`config.mk`:
```
export PLATFORM = ihp-sg13g2
export DESIGN_NAME = imem_loader
export DESIGN_NICKNAME = d
export VERILOG_FILES = /design/src/rtl/imem_loader.sv
export SDC_FILE = /design/constraint.sdc
export NUM_CORES = 1
export LEC_CHECK = 0
export CORE_ASPECT_RATIO = 1.75
export CORE_MARGIN = 24
export CORE_UTILIZATION = 45
export CTS_CLUSTER_SIZE = 7
export DETAILED_ROUTE_END_ITERATION = 6
export DONT_BUFFER_PORTS = 1
export SYNTH_ARGS = -nofsm -noshare
export SYNTH_HDL_FRONTEND = slang
export SYNTH_SLANG_ARGS = --single-unit
```
`constraint.sdc`:
```
create_clock -name clk -period 1.62 [get_ports clk]
set_input_delay 0.081 -clock clk [delete_from_list [all_inputs] [get_ports clk]]
set_output_delay 0.081 -clock clk [all_outputs]
set_load 0.005 [all_outputs]
```
`src/rtl/imem_loader.sv`:
```
// Instruction-memory loader: parses a framed byte stream into little-endian 32-bit words,
// drives the memory write port and holds the CPU in reset until a frame checks out.
module imem_loader #(
  parameter int unsigned ADDR_WIDTH = 12,
  parameter logic [31:0] BASE_ADDR  = 32'h0
) (
  input  logic                  clk,
  input  logic                  reset,
  input  logic                  in_valid,
  input  logic [7:0]            in_data,
  output logic                  in_ready,
  input  logic                  restart,
  output logic                  wr_en,
  output logic [31:0]           wr_addr,
  output logic [31:0]           wr_data,
  output logic [ADDR_WIDTH:0]   word_count,
  output logic                  cpu_hold,
  output logic                  done,
  output logic                  error
);

  localparam int unsigned CW = ADDR_WIDTH + 1;
  localparam int unsigned LW = 17;
  localparam logic [LW-1:0] MAX_LEN = LW'(2**ADDR_WIDTH);
  localparam logic [7:0]    SYNC    = 8'hA5;

  typedef enum logic [2:0] {
    S_IDLE, S_LEN0, S_LEN1, S_DATA, S_CSUM, S_DONE, S_ERR
  } state_e;

  state_e          state_q, state_d;
  logic [7:0]      len_lo_q, len_lo_d;
  logic [LW-1:0]   len_q, len_d;
  logic [1:0]      byte_idx_q, byte_idx_d;
  logic [23:0]     shift_q, shift_d;
  logic [7:0]      csum_q, csum_d;
  logic [CW-1:0]   word_count_q, word_count_d;
  logic            wr_en_q, wr_en_d;
  logic [31:0]     wr_addr_q, wr_addr_d;
  logic [31:0]     wr_data_q, wr_data_d;

  logic            accept;
  logic [LW-1:0]   len_full;
  logic            word_last;
  logic            frame_last;

  assign accept     = in_valid && in_ready;
  assign len_full   = {1'b0, in_data, len_lo_q};
  assign word_last  = (byte_idx_q == 2'd3);
  // The word now completing is the last one of the frame.
  assign frame_last = ((LW'(word_count_q) + LW'(1)) == len_q);

  // State register
  always_ff @(posedge clk) begin
    if (reset) begin
      state_q <= S_IDLE;
    end else begin
      state_q <= state_d;
    end
  end

  // Next-state logic
  always_comb begin
    state_d = state_q;
    case (state_q)
      S_IDLE: begin
        if (accept && (in_data == SYNC)) state_d = S_LEN0;
      end
      S_LEN0: begin
        if (accept) state_d = S_LEN1;
      end
      S_LEN1: begin
        if (accept) begin
          if (len_full > MAX_LEN)   state_d = S_ERR;
          else if (len_full == '0)  state_d = S_CSUM;
          else                      state_d = S_DATA;
        end
      end
      S_DATA: begin
        if (accept && word_last && frame_last) state_d = S_CSUM;
      end
      S_CSUM: begin
        if (accept) state_d = (in_data == csum_q) ? S_DONE : S_ERR;
      end
      S_DONE, S_ERR: begin
        if (restart) state_d = S_IDLE;
      end
      default: state_d = S_IDLE;
    endcase
  end

  // Output decode
  always_comb begin
    in_ready = 1'b0;
    done     = 1'b0;
    error    = 1'b0;
    cpu_hold = 1'b1;
    case (state_q)
      S_DONE: begin
        done     = 1'b1;
        cpu_hold = 1'b0;
      end
      S_ERR:   error    = 1'b1;
      default: in_ready = !reset;
    endcase
  end

  // Datapath next-state: length, word assembly, checksum, write port
  always_comb begin
    len_lo_d     = len_lo_q;
    len_d        = len_q;
    byte_idx_d   = byte_idx_q;
    shift_d      = shift_q;
    csum_d       = csum_q;
    word_count_d = word_count_q;
    wr_en_d      = 1'b0;
    wr_addr_d    = wr_addr_q;
    wr_data_d    = wr_data_q;
    case (state_q)
      S_IDLE: begin
        if (accept && (in_data == SYNC)) begin
          word_count_d = '0;
          csum_d       = '0;
          byte_idx_d   = '0;
        end
      end
      S_LEN0: begin
        if (accept) len_lo_d = in_data;
      end
      S_LEN1: begin
        if (accept) len_d = len_full;
      end
      S_DATA: begin
        if (accept) begin
          csum_d     = csum_q ^ in_data;
          byte_idx_d = byte_idx_q + 2'd1;
          case (byte_idx_q)
            2'd0: shift_d[7:0]   = in_data;
            2'd1: shift_d[15:8]  = in_data;
            2'd2: shift_d[23:16] = in_data;
            default: begin
              wr_en_d      = 1'b1;
              wr_data_d    = {in_data, shift_q};
              wr_addr_d    = BASE_ADDR + (32'(word_count_q) << 2);
              word_count_d = word_count_q + CW'(1);
            end
          endcase
        end
      end
      S_DONE, S_ERR: begin
        if (restart) begin
          csum_d     = '0;
          byte_idx_d = '0;
        end
      end
      default: ;
    endcase
  end

  // Datapath registers
  always_ff @(posedge clk) begin
    if (reset) begin
      len_lo_q     <= '0;
      len_q        <= '0;
      byte_idx_q   <= '0;
      shift_q      <= '0;
      csum_q       <= '0;
      word_count_q <= '0;
      wr_en_q      <= 1'b0;
      wr_addr_q    <= '0;
      wr_data_q    <= '0;
    end else begin
      len_lo_q     <= len_lo_d;
      len_q        <= len_d;
      byte_idx_q   <= byte_idx_d;
      shift_q      <= shift_d;
      csum_q       <= csum_d;
      word_count_q <= word_count_d;
      wr_en_q      <= wr_en_d;
      wr_addr_q    <= wr_addr_d;
      wr_data_q    <= wr_data_d;
    end
  end

  assign wr_en      = wr_en_q;
  assign wr_addr    = wr_addr_q;
  assign wr_data    = wr_data_q;
  assign word_count = word_count_q;

endmodule

```
; ---- Word level (Yosys, flattened, before mapping)
; Index checks and enable logic that the tools add are counted.
[totals]
ff_bits = 120
output_inout_bits = 82
[op_classes]
n_addsub = 3
magnitude_cmp = 1
n_eq_ne = 20
n_mux = 27
bitwise_logic = 4
reduce_logical = 22
[op_table]
columns = op, count
row1 = $mux 13, 3
row2 = $pmux 13 s2, 1
row3 = $mux 3, 8
row4 = $mux 8, 3
row5 = $pmux 8 s3, 1
row6 = $pmux 3 s6, 1
row7 = $logic_not 17->1, 1
row8 = $eq 14x16->1, 1
row9 = $gt 16x13->1 const B, 1
row10 = $add 13x1->14 const B, 1
row11 = $ne 2x2->1 const B, 7
row12 = $add 13x1->13 const B, 1
row13 = $reduce_and 3->1, 4
row14 = $eq 3x3->1 const B, 3
row15 = $eq 8x8->1, 1
row16 = $eq 8x8->1 const B, 1
row17 = $mux 2, 4
row18 = $reduce_and 4->1, 2
row19 = $xor 8x8->8, 1
row20 = $eq 3x2->1 const B, 2
row21 = $pmux 2 s3, 1
row22 = $reduce_and 6->1, 1
row23 = $reduce_or 3->1, 2
row24 = $mux 1, 5
row25 = 14 further kinds, 21

; ---- Logic depth before layout (Yosys ltp)
; Gate-level depths: netlist of run 1.
[logic_depth]
word_depth = 8
depth_mapped = 9
ltp_nobuf = 7

; ---- Least setup slack after synthesis of run 1
; No wires, ideal clock.
[synth_timing]
path_kind = reg2reg
from = reg word_count_q[4], in the netlist word_count[4]
to = reg state_q[1]
arrival_ps = 1418
path_slack_ps = 67
path_stages_with_launch = 9
synth_period_minus_slack_ps = 1553
cell_sequence = dfrbpq_1 > buf_8 > nand4_1 > nor4_2 > mux2_1 > and4_1 > or4_2 > nand2_2 > a221oi_1
[synth_between]
elab_chain_cells = 5
[synth_lines]
columns = item, line
row1 = "start, declared", 37  ; logic [CW-1:0] word_count_q, word_count_d;
row2 = "start signal, assigned", 178  ; word_count_q <= word_count_d;
row3 = $add 13x1->14, 51  ; assign frame_last = ((LW'(word_count_q) + LW'(1)) == len_q);
row4 = $eq 14x16->1, 51
row5 = $logic_and 1x1->1, 80  ; if (accept && word_last && frame_last) state_d = S_CSUM;
row6 = $ne 2x2->1 (no line), n/a
row7 = $reduce_and 6->1 (no line), n/a
row8 = "end signal, assigned", 58  ; state_q <= state_d;
row9 = "end, declared", 31  ; state_e state_q, state_d;
; Every way passes these cells.
; A chain may end at the register's enable or synchronous reset.

; ---- Worst setup path after layout of run 1
[layout_timing]
from = reg state_q[2]
to = reg shift_q[16]
[layout_between]
elab_chain_cells = 5
word_cells_on_any_way = 7
[layout_lines]
columns = item, line
row1 = $eq 3x3->1, 98  ; case (state_q)
row2 = $reduce_or 2->1 (no line), n/a
row3 = $mux 1, 98
row4 = $logic_and 1x1->1, 47  ; assign accept = in_valid && in_ready;
row5 = $reduce_and 3->1 (no line) *, n/a
row6 = "end signal, assigned", 176  ; shift_q <= shift_d;
row7 = "end, declared", 35  ; logic [23:0] shift_q, shift_d;
; Mark *: on every way between the ends. The rest lies on a longest branch, timed or not.

==> results of run 1 <==
## metal layers
layer	part of all wire [%]	vias to the layer above	wire length, µm
Metal1	-	2865	-
Metal2	54	2572	13800
Metal3	41	211	10500
Metal4	4.8	2	1230
Metal5	0.067	-	17
## through the flow
stage | TNS (ns) | hold WS [ns] | total power, µW
2_1_floorplan | 0 | 0.205 | 4490
3_3_place_gp | 0 | 0.181 | 4510
3_5_place_dp | 0 | 0.174 | 4520
4_1_cts | 0 | -0.210 | 8700
5_1_grt | -0.0345 | 0.0198 | 8990
6_report | 0 | 0.0203 | 8720
## power by group through the flow
stage	registers (µW)	clock network (µW)	logic [µW]
CTS	4130	4140	431
floorplan	4140	0	344
detailed placement	4160	0	359
global placement	4160	0	352
global route	4140	4300	549
finish	4130	4090	498
## registers in the layout, indices dropped and copies added (netlist names)
signal      flops
wr_en           1
shift_q        24
word_count     13
wr_data        32
len_lo_q        8
csum_q          8
len_q          16
wr_addr        13
byte_idx_q      2
state_q         3
## layout make-up
type	instances	area, µm²	share of cell area, %
flip-flops and latches	120	5880	40.1
clock buffers	49	1500	10.3
clock inverters	8	43.5	0.297
repair buffers	123	1460	9.92
multi-input cells	521	4690	32.0
inverters	16	90.7	0.618
tie cells	139	1010	6.88
## final timing paths
kind | startpoint | to | slack (ns) | cells past startpoint
min reg2reg | shift_q[13]$_SDFFE_PP0P_ | shift_q[13]$_SDFFE_PP0P_ | 0.30 | 2
max reg2reg | state_q[2]$_SDFFE_PP0P_ | shift_q[16]$_SDFFE_PP0P_ | 0.05 | 8
min | reset | csum_q[1]$_SDFFE_PP0P_ | 0.02 | 4
max | state_q[2]$_SDFFE_PP0P_ | shift_q[16]$_SDFFE_PP0P_ | 0.05 | 8
## cells by family (layout without fill, tap and decap cells)
kind of cell              count (synthesis)  in the layout  share of synthesized area [%]
xor gates and xnor gates                 18             18                           2.30
AOI/OAI and AO/OA                       156            156                           12.8
other                                     2            139                          0.128
buffers and inverters                    97            196                           7.01
DFF                                     120            120                           51.7
muxes                                     6              6                          0.958
and+or+nand+nor                         341            341                           25.1
## what timing repair did
item	CTS	global route
hold buffers	47	2
setup endpoints to repair	0	42
hold endpoints to repair	119	82
gates resized for setup	0	12
setup buffers	0	12
## worst min-delay path, stage by stage
cell	delay, ns
sg13g2_nor2b_1	0.04
sg13g2_nand2_2	0.06
sg13g2_or2_1	0.09
sg13g2_a21oi_1	0.06
## cells in the final DEF (no fill, tap or decap), drive strengths merged, types with 19 or more instances in the layout
master and count:
a21oi 121, buf 124, dfrbpq 120, dlygate4sd3 48, inv 24, nand2 194
nand2b 20, nor2 44, o21ai 23, tiehi 120, tielo 19
==> run metrics, run 1 <==
proportion of power drawn by flip-flops and latches 47.4%; Cell Chain, Critical Path buf_1 -> nor2_2 -> nand2_2 -> buf_2 -> nor3_2 -> nand2_1 -> a21oi_1 -> dlygate4sd3_1; kind of capture point of the worst setup path flip-flop; Die ar. 0.0434 mm²; Post-DP HPWL 17.1 mm; Via density 5.79; number of cells produced by synthesis 740; Residual DRC 0; Final ANT Viol Nets 0; pins over their fanout limit 2; final number of max-transition violations 0; final count of negative-setup-slack endpoints 0; Layout Area Growth over Synthesis 29.1%; Metal2 usage 21.3%; Seq/Total Area, Yosys 51.7%; violated checks max-fanout violations; clock insertion delay at the later pin of the skew report 0.37 ns; internal power component 7230 µW; number of search-and-repair iterations in the first detailed-routing pass 5; most numerous cell in the Yosys netlist sg13g2_nand2_1; Total Routing Usage GR 7.95%; CTS buffer count 49; setup slack of the critical path after layout 0.0539 ns; count of synthesis-stage warnings from yosys 1; number of placement rows 54; global-route wire length before repair 39.0 mm; number of nets in the finished design 982; Worst Path Required 1.86 ns; Setup Slack @ Placement 0.0558 ns; Fill cells 1303; type of the worst min-delay path input pin to flip-flop; final core utilization 59.9%; startpoint-to-endpoint class of the critical path flip-flop to flip-flop; PwrDens 595 mW/mm²; area of the mapped netlist 0.0114 mm²; buffers and inverters on the worst path 3; most frequently used flop master after synthesis sg13g2_dfrbpq_1; maximum buffer depth of the clock tree 3; arrival time of the worst setup path 1.81 ns; Root Buffer Master sg13g2_buf_8; antenna violations before repair 0; Final Hold Viols 0; Yosys top cell by area sg13g2_dfrbpq_1; mean instance size in the synthesized netlist 15.4 µm²; number of port buffers 0; via count 5650; die height 258 µm; CP max FO 8; DRT iter0 DRCs 350; Avg WL per Cell 26.2 µm; largest net degree at the start of global routing 124; CTS H-Tree Depth 5; count of boundary I/O pins 94; Most Used Layer, Global Route Metal2; placed cell count 858; final weighted congestion in routability-driven placement 0.544; largest delay contributor family on the critical path buffers and inverters; max-capacitance violation count 0; switching power 1500 µW; slew at the pin closest to its max-slew limit 0.324 ns; Peak supply drop 10200 µV; Initial Utilization 46.4%; clock slew seen by the registers of the worst setup and hold paths 0.02 ns; CTS sink count 120; TritonCTS clock tree built; fraction of Metal3 tracks used by global routing 11.5%; Max transition margin 87.1%; clock network fraction of design power 46.9%; Synth cell types 35; total placed instance area 0.0121 mm²; slowest library cell on the worst path sg13g2_dlygate4sd3_1; total congestion overflow 0; top post-synthesis cells by area sg13g2_dfrbpq_1, sg13g2_nand2_1, sg13g2_a21oi_1, sg13g2_buf_1, sg13g2_nor2_1; via count of the first global-routing pass 5512; FF+latch count, synth 120; width of the die 168 µm; antenna cell count 0; logic gate share of total power 5.7%; maximum cell stage delay along the critical path 0.38 ns; Layout Cell Area excl Fill 0.0147 mm²; number of tap cells inserted 0; Non-Filler Instances 976; status complete, but fails checks; clock period minus final worst setup slack 1.57 ns; area share of the largest cell type after synthesis 51.7%; proportion of layout cells with a drive suffix above 1 8.61%; Placeable Area 0.0245 mm²; Metal4 track utilization from global routing 0.114%; Post-synth top cells sg13g2_nand2_1, sg13g2_a21oi_1, sg13g2_dfrbpq_1; maximum clock skew at final layout 0.0123 ns; cell leakage power 0.700 µW; Worst Setup Start Kind flip-flop; aggregate routed wire length 25.6 mm; highest attainable clock frequency 639 MHz; switching share of power 17.1%; fraction of the cycle the final worst path needs 96.7%
Power figures use the tool's default switching activity.
==> run 2: changes to the inputs <==
--- a/config.mk
+++ b/config.mk
@@ -11,6 +11,7 @@
 export CTS_CLUSTER_SIZE = 7
 export DETAILED_ROUTE_END_ITERATION = 6
 export DONT_BUFFER_PORTS = 1
+export PLACE_DENSITY = 0.75
 export SYNTH_ARGS = -nofsm -noshare
 export SYNTH_HDL_FRONTEND = slang
 export SYNTH_SLANG_ARGS = --single-unit
==> constraint.sdc (replaced) <==
create_clock -name clk -period 1.62 [get_ports clk]
set_input_delay 0.243 -clock clk [delete_from_list [all_inputs] [get_ports clk]]
set_output_delay 0.243 -clock clk [all_outputs]
set_load 0.005 [all_outputs]
==> run 2 against run 1 <==
  * The flow finishes with violations (negative hold slack, max-fanout violations)
  * Clock skew is 0.0033 ns higher
  * Sequential cell count unchanged
  * Power about the same
  * Clock-buffer cell count did not move
  * Design area decreased by 0.63%
  * Sequential power about the same
  * Global-route usage hardly changed
  * Utilization shrank 0.38 points
  * Critical path depth unchanged
==> run metrics, run 2 (synthesis gave the netlist of run 1 again) <==
maximum cell stage delay along the critical path 0.38 ns; Residual DRC 0; highest attainable clock frequency 651 MHz; Final Hold Viols 20; startpoint-to-endpoint class of the critical path flip-flop to flip-flop; commonest non-fill, non-tap cell in the layout sg13g2_nand2_1; Layout Cell Area excl Fill 0.0146 mm²; CP max FO 6; largest net degree at the start of global routing 124; via count of the first global-routing pass 5385; Non-Filler Instances 971; max-capacitance violation count 0; Worst Path Required 1.86 ns; WL Metal4 1.61 mm; switching power 1500 µW; Total Routing Usage GR 7.91%; number of placement rows 54; Final ANT Viol Nets 0; fraction of the cycle the final worst path needs 94.8%; Cell Chain, Critical Path buf_1 -> nor2_2 -> nand3_1 -> a21o_2 -> nor3_1 -> o21ai_1 -> a21oi_1 -> dlygate4sd3_1; total placed instance area 0.0121 mm²; via count 5666; antenna violations before repair 0; Peak supply drop 7560 µV; kind of capture point of the worst setup path flip-flop; DRT iter0 DRCs 409; die height 258 µm; slowest library cell on the worst path sg13g2_dlygate4sd3_1; max reg flops 32; width of the die 168 µm; violated checks negative hold slack, max-fanout violations; Fill cells 1320; number of tap cells inserted 0; Via density 5.84; aggregate routed wire length 26.1 mm; slew at the pin closest to its max-slew limit 0.301 ns; cell leakage power 0.696 µW; arrival time of the worst setup path 1.78 ns; logic gate share of total power 5.4%; CTS sink count 120; worst hold slack after final layout -0.0377 ns; maximum clock skew at final layout 0.0155 ns; Metal2 Routed Length 14.4 mm; type of the worst min-delay path input pin to flip-flop; count of boundary I/O pins 94; largest delay contributor family on the critical path buffers and inverters; Metal3 layer wire length in the routed design 10.1 mm; Layout Area Growth over Synthesis 28.3%; final weighted congestion in routability-driven placement 0.537; final count of negative-setup-slack endpoints 0; global-route wire length before repair 38.5 mm; PwrDens 598 mW/mm²; highest-count cells in the layout ignoring fill and taps sg13g2_nand2_1, sg13g2_a21oi_1, sg13g2_tiehi; pins over their fanout limit 2; Avg WL per Cell 26.9 µm; internal power component 7220 µW; TritonCTS clock tree built; clock insertion delay at the later pin of the skew report 0.37 ns; buffers and inverters on the worst path 2; Die ar. 0.0434 mm²; CTS buffer count 49; number of nets in the finished design 977; Root Buffer Master sg13g2_buf_8; placed cell count 859; antenna cell count 0; CTS H-Tree Depth 5; top sig layer Metal4; proportion of power drawn by flip-flops and latches 47.5%; maximum buffer depth of the clock tree 3; final number of max-transition violations 0; clock slew seen by the registers of the worst setup and hold paths 0.02 ns; status complete, but fails checks; Placeable Area 0.0245 mm²; Initial Utilization 46.4%; Post-DP HPWL 17.0 mm; clock period minus final worst setup slack 1.54 ns; total congestion overflow 0; number of port buffers 0; clock network fraction of design power 47.1%; switching share of power 17.2%; Max transition margin 88.0%; Worst Setup Start Kind flip-flop; number of search-and-repair iterations in the first detailed-routing pass 4; minimum setup slack among reg-to-reg paths 0.08 ns; proportion of layout cells with a drive suffix above 1 8.14%
==> run 2: changes by cell type in the layout (fill, tap and decap cells not counted), sizes merged <==
cell         delta
buf             -4
dlygate4sd3     -1
==> run 2: power groups by stage <==
stage          logic, µW  registers (µW)  clock network (µW)
2_1_floorplan        344            4140                   0
3_3_place_gp         358            4160                   0
3_5_place_dp         356            4160                   0
4_1_cts              407            4130                4120
5_1_grt              531            4140                4290
6_report             474            4140                4110
==> run 2: metrics by stage <==
step                power [µW]  TNS (ns)  hold slack, ns  setup WS [ns]  utilization [%]
floorplan                 4490         0           0.273         0.0669                -
global placement          4520         0           0.284         0.0316             49.5
detailed placement        4520         0           0.284         0.0177             49.5
CTS                       8660         0         -0.0358        0.00435             58.2
global route              8960   -0.0128         0.00423       -0.00644             59.5
finish                    8720         0         -0.0377         0.0839             59.5
==> run 2: worst reg2reg max path, stage by stage, from the launching register on <==
cell and delay (ns):
sg13g2_dfrbpq_1 0.21, sg13g2_buf_1 0.15, sg13g2_nor2_2 0.10, sg13g2_nand3_1 0.12, sg13g2_a21o_2 0.20, sg13g2_nor3_1 0.11
sg13g2_o21ai_1 0.08, sg13g2_a21oi_1 0.08, sg13g2_dlygate4sd3_1 0.38
==> run 2: routing by layer <==
| metal | GRT usage, % | vias up |
|---|---|---|
| Metal5 | 0 | - |
| Metal4 | 0.675 | 0 |
| Metal3 | 10.6 | 199 |
| Metal2 | 21.8 | 2599 |
| Metal1 | - | 2868 |
==> run 2: layout make-up <==
type / count / area, µm² / share of cell area [%]
Clock inverter: 8 / 43.5 / 0.299
Inverter: 16 / 90.7 / 0.622
Sequential cell: 120 / 5880 / 40.3
Timing Repair Buffer: 118 / 1360 / 9.36
Multi-Input combinational cell: 521 / 4680 / 32.1
Clock buffer: 49 / 1500 / 10.3
Tie cell: 139 / 1010 / 6.92
==> run 2: final timing paths <==
kind	to	from	cells past startpoint
hold / removal	csum_q[6]$_SDFFE_PP0P_	reset	1
hold reg to reg	shift_q[3]$_SDFFE_PP0P_	shift_q[3]$_SDFFE_PP0P_	2
setup / recovery	word_count[2]$_SDFFE_PP0P_	state_q[0]$_SDFFE_PP0P_	8
setup reg to reg	word_count[2]$_SDFFE_PP0P_	state_q[0]$_SDFFE_PP0P_	8
==> run 2: what timing repair did <==
action,4_1_cts,5_1_grt
endpoints found under the hold margin,115,60
resized for setup,0,13
hold buffers,36,12
setup endpoints to repair,0,27
setup buffers,0,7
==> run 3: changes to the inputs <==
--- a/config.mk
+++ b/config.mk
@@ -12,6 +12,7 @@
 export DETAILED_ROUTE_END_ITERATION = 6
 export DONT_BUFFER_PORTS = 1
 export PLACE_DENSITY = 0.75
+export REMOVE_ABC_BUFFERS = 1
 export SYNTH_ARGS = -nofsm -noshare
 export SYNTH_HDL_FRONTEND = slang
 export SYNTH_SLANG_ARGS = --single-unit
==> run 3 against run 2 <==
  * The run still ends with negative hold slack, max-fanout violations unresolved
  * Non-clock buffer count decreased by 33
  * Combinational power down 11%
  * Global-route usage fell by 0.55 points
  * Critical path depth rose by 2
  * Largest cell class unchanged
==> run metrics, run 3 (synthesis gave the netlist of run 1 again) <==
status complete, but fails checks; violated checks negative hold slack, max-fanout violations; CP max FO 4; Final Hold Viols 99; RSZ-0062 raised after global routing yes; final number of max-transition violations 0; Die ar. 0.0434 mm²; Fill cells 1353; cell leakage power 0.722 µW; commonest non-fill, non-tap cell in the layout sg13g2_nand2_1; maximum buffer depth of the clock tree 3; CTS H-Tree Depth 5; highest-count cells in the layout ignoring fill and taps sg13g2_nand2_1, sg13g2_a21oi_1, sg13g2_tiehi; PwrDens 617 mW/mm²; largest net degree at the start of global routing 124; max reg flops 32; largest delay contributor family on the critical path simple AND/OR/NAND/NOR gates; buffers and inverters on the worst path 3; Peak supply drop 15900 µV; clock slew seen by the registers of the worst setup and hold paths 0.02 ns; Avg WL per Cell 25.4 µm; proportion of layout cells with a drive suffix above 1 8.53%; maximum cell stage delay along the critical path 0.20 ns; total placed instance area 0.0122 mm²; fraction of the cycle the final worst path needs 95.6%; Residual DRC 0; die height 258 µm; Worst Setup Start Kind flip-flop; worst hold slack after final layout -0.0422 ns; slowest library cell on the worst path sg13g2_dfrbpq_1; via count of the first global-routing pass 5126; highest attainable clock frequency 646 MHz; critical path's most frequent cell sg13g2_buf_2; clock insertion delay at the later pin of the skew report 0.37 ns; number of nets in the finished design 944; Layout Cell Area excl Fill 0.0140 mm²; Max transition margin 86.8%; via count 5301; register cell area after layout 0.00588 mm²; Metal3 layer wire length in the routed design 9.70 mm; type of the worst min-delay path input pin to flip-flop; Placeable Area 0.0245 mm²; Initial Utilization 46.4%; pins over their fanout limit 1; DRT iter0 DRCs 300; global-route wire length before repair 35.9 mm; WL Metal4 828 µm; overall power 8650 µW; combined area of the multi-input logic cells 0.00468 mm²; Cell Chain, Critical Path nand4_1 -> buf_2 -> nor4_2 -> buf_2 -> buf_8 -> nand2b_1 -> and4_1 -> or4_2 -> nand2_2 -> a221oi_1; total congestion overflow 0; arrival time of the worst setup path 1.75 ns; Metal2 Routed Length 13.3 mm; Final ANT Viol Nets 0; CTS buffer count 49; width of the die 168 µm; antenna cell count 0; Via density 5.65; Layout Area Growth over Synthesis 23.5%; antenna violations before repair 0; clock period minus final worst setup slack 1.55 ns; slew at the pin closest to its max-slew limit 0.330 ns; Root Buffer Master sg13g2_buf_8; number of tap cells inserted 0; count of boundary I/O pins 94; startpoint-to-endpoint class of the critical path flip-flop to flip-flop; maximum clock skew at final layout 0.0114 ns; final weighted congestion in routability-driven placement 0.511; TritonCTS clock tree built; max-capacitance violation count 0; Worst Path Required 1.82 ns; number of placement rows 54; CTS sink count 120; final count of negative-setup-slack endpoints 0; number of port buffers 0; aggregate routed wire length 23.9 mm; number of search-and-repair iterations in the first detailed-routing pass 5; Total Routing Usage GR 7.36%; kind of capture point of the worst setup path flip-flop; Post-DP HPWL 16.3 mm
-- run 3: report_power, final --
part / internal [µW] / switching, µW
clock: 2930 / 1170
sequential: 4100 / 29.8
combinational: 151 / 271
-- run 3: path summary, 6_finish.rpt --
path	start	end	slack [ns]	cells after the start
setup / recovery	word_count[4]$_SDFFE_PP0P_	state_q[0]$_SDFFE_PP0P_	0.07	10
hold / removal	reset	len_q[7]$_SDFFE_PP0P_	-0.04	1
setup reg to reg	word_count[4]$_SDFFE_PP0P_	state_q[0]$_SDFFE_PP0P_	0.07	10
hold reg to reg	shift_q[13]$_SDFFE_PP0P_	wr_data[13]$_SDFFE_PP0P_	0.29	2
-- run 3: cell type report --
class                   instances  area share [%]
clock buffers                  49            10.7
clock inverters                 8           0.310
inverters                      16           0.621
multi-input cells             521            33.4
flip-flops and latches        120            41.9
tie cells                     139            7.19
repair buffers                 85            5.85
-- run 3: repair_timing --
item,CTS,global route
setup buffers,2,4
endpoints found under the setup margin,2,4
gates resized for setup,1,8
pin swaps,3,7
gates cloned,0,0
endpoints found under the hold margin,36,1
hold buffers,11,1
-- run 3: worst register-to-register path, delay by kind of cell (launching register included) --
kind / cells / stage delay (ns)
compound gates: 1 / 0.17
buf+inv: 3 / 0.35
flops: 1 / 0.20
simple gates: 6 / 0.69
-- run 3: per-stage QoR --
stage | instances | util [%] | worst slack [ns] | setup TNS [ns]
3_3_place_gp | 863 | 49.8 | 0.0580 | 0
4_1_cts | 933 | 56.9 | 0.00858 | 0
6_report | 938 | 57.3 | 0.0711 | 0
5_1_grt | 938 | 57.3 | -0.0438 | -0.116
3_5_place_dp | 863 | 49.8 | 0.0403 | 0
2_1_floorplan | 796 | - | -0.613 | -30.11
-- run 3: routing by layer --
layer	GRT usage, %	share of wire, %
Metal2	19.9	56
Metal3	10.4	41
Metal4	0.322	3.5
Metal5	0	0
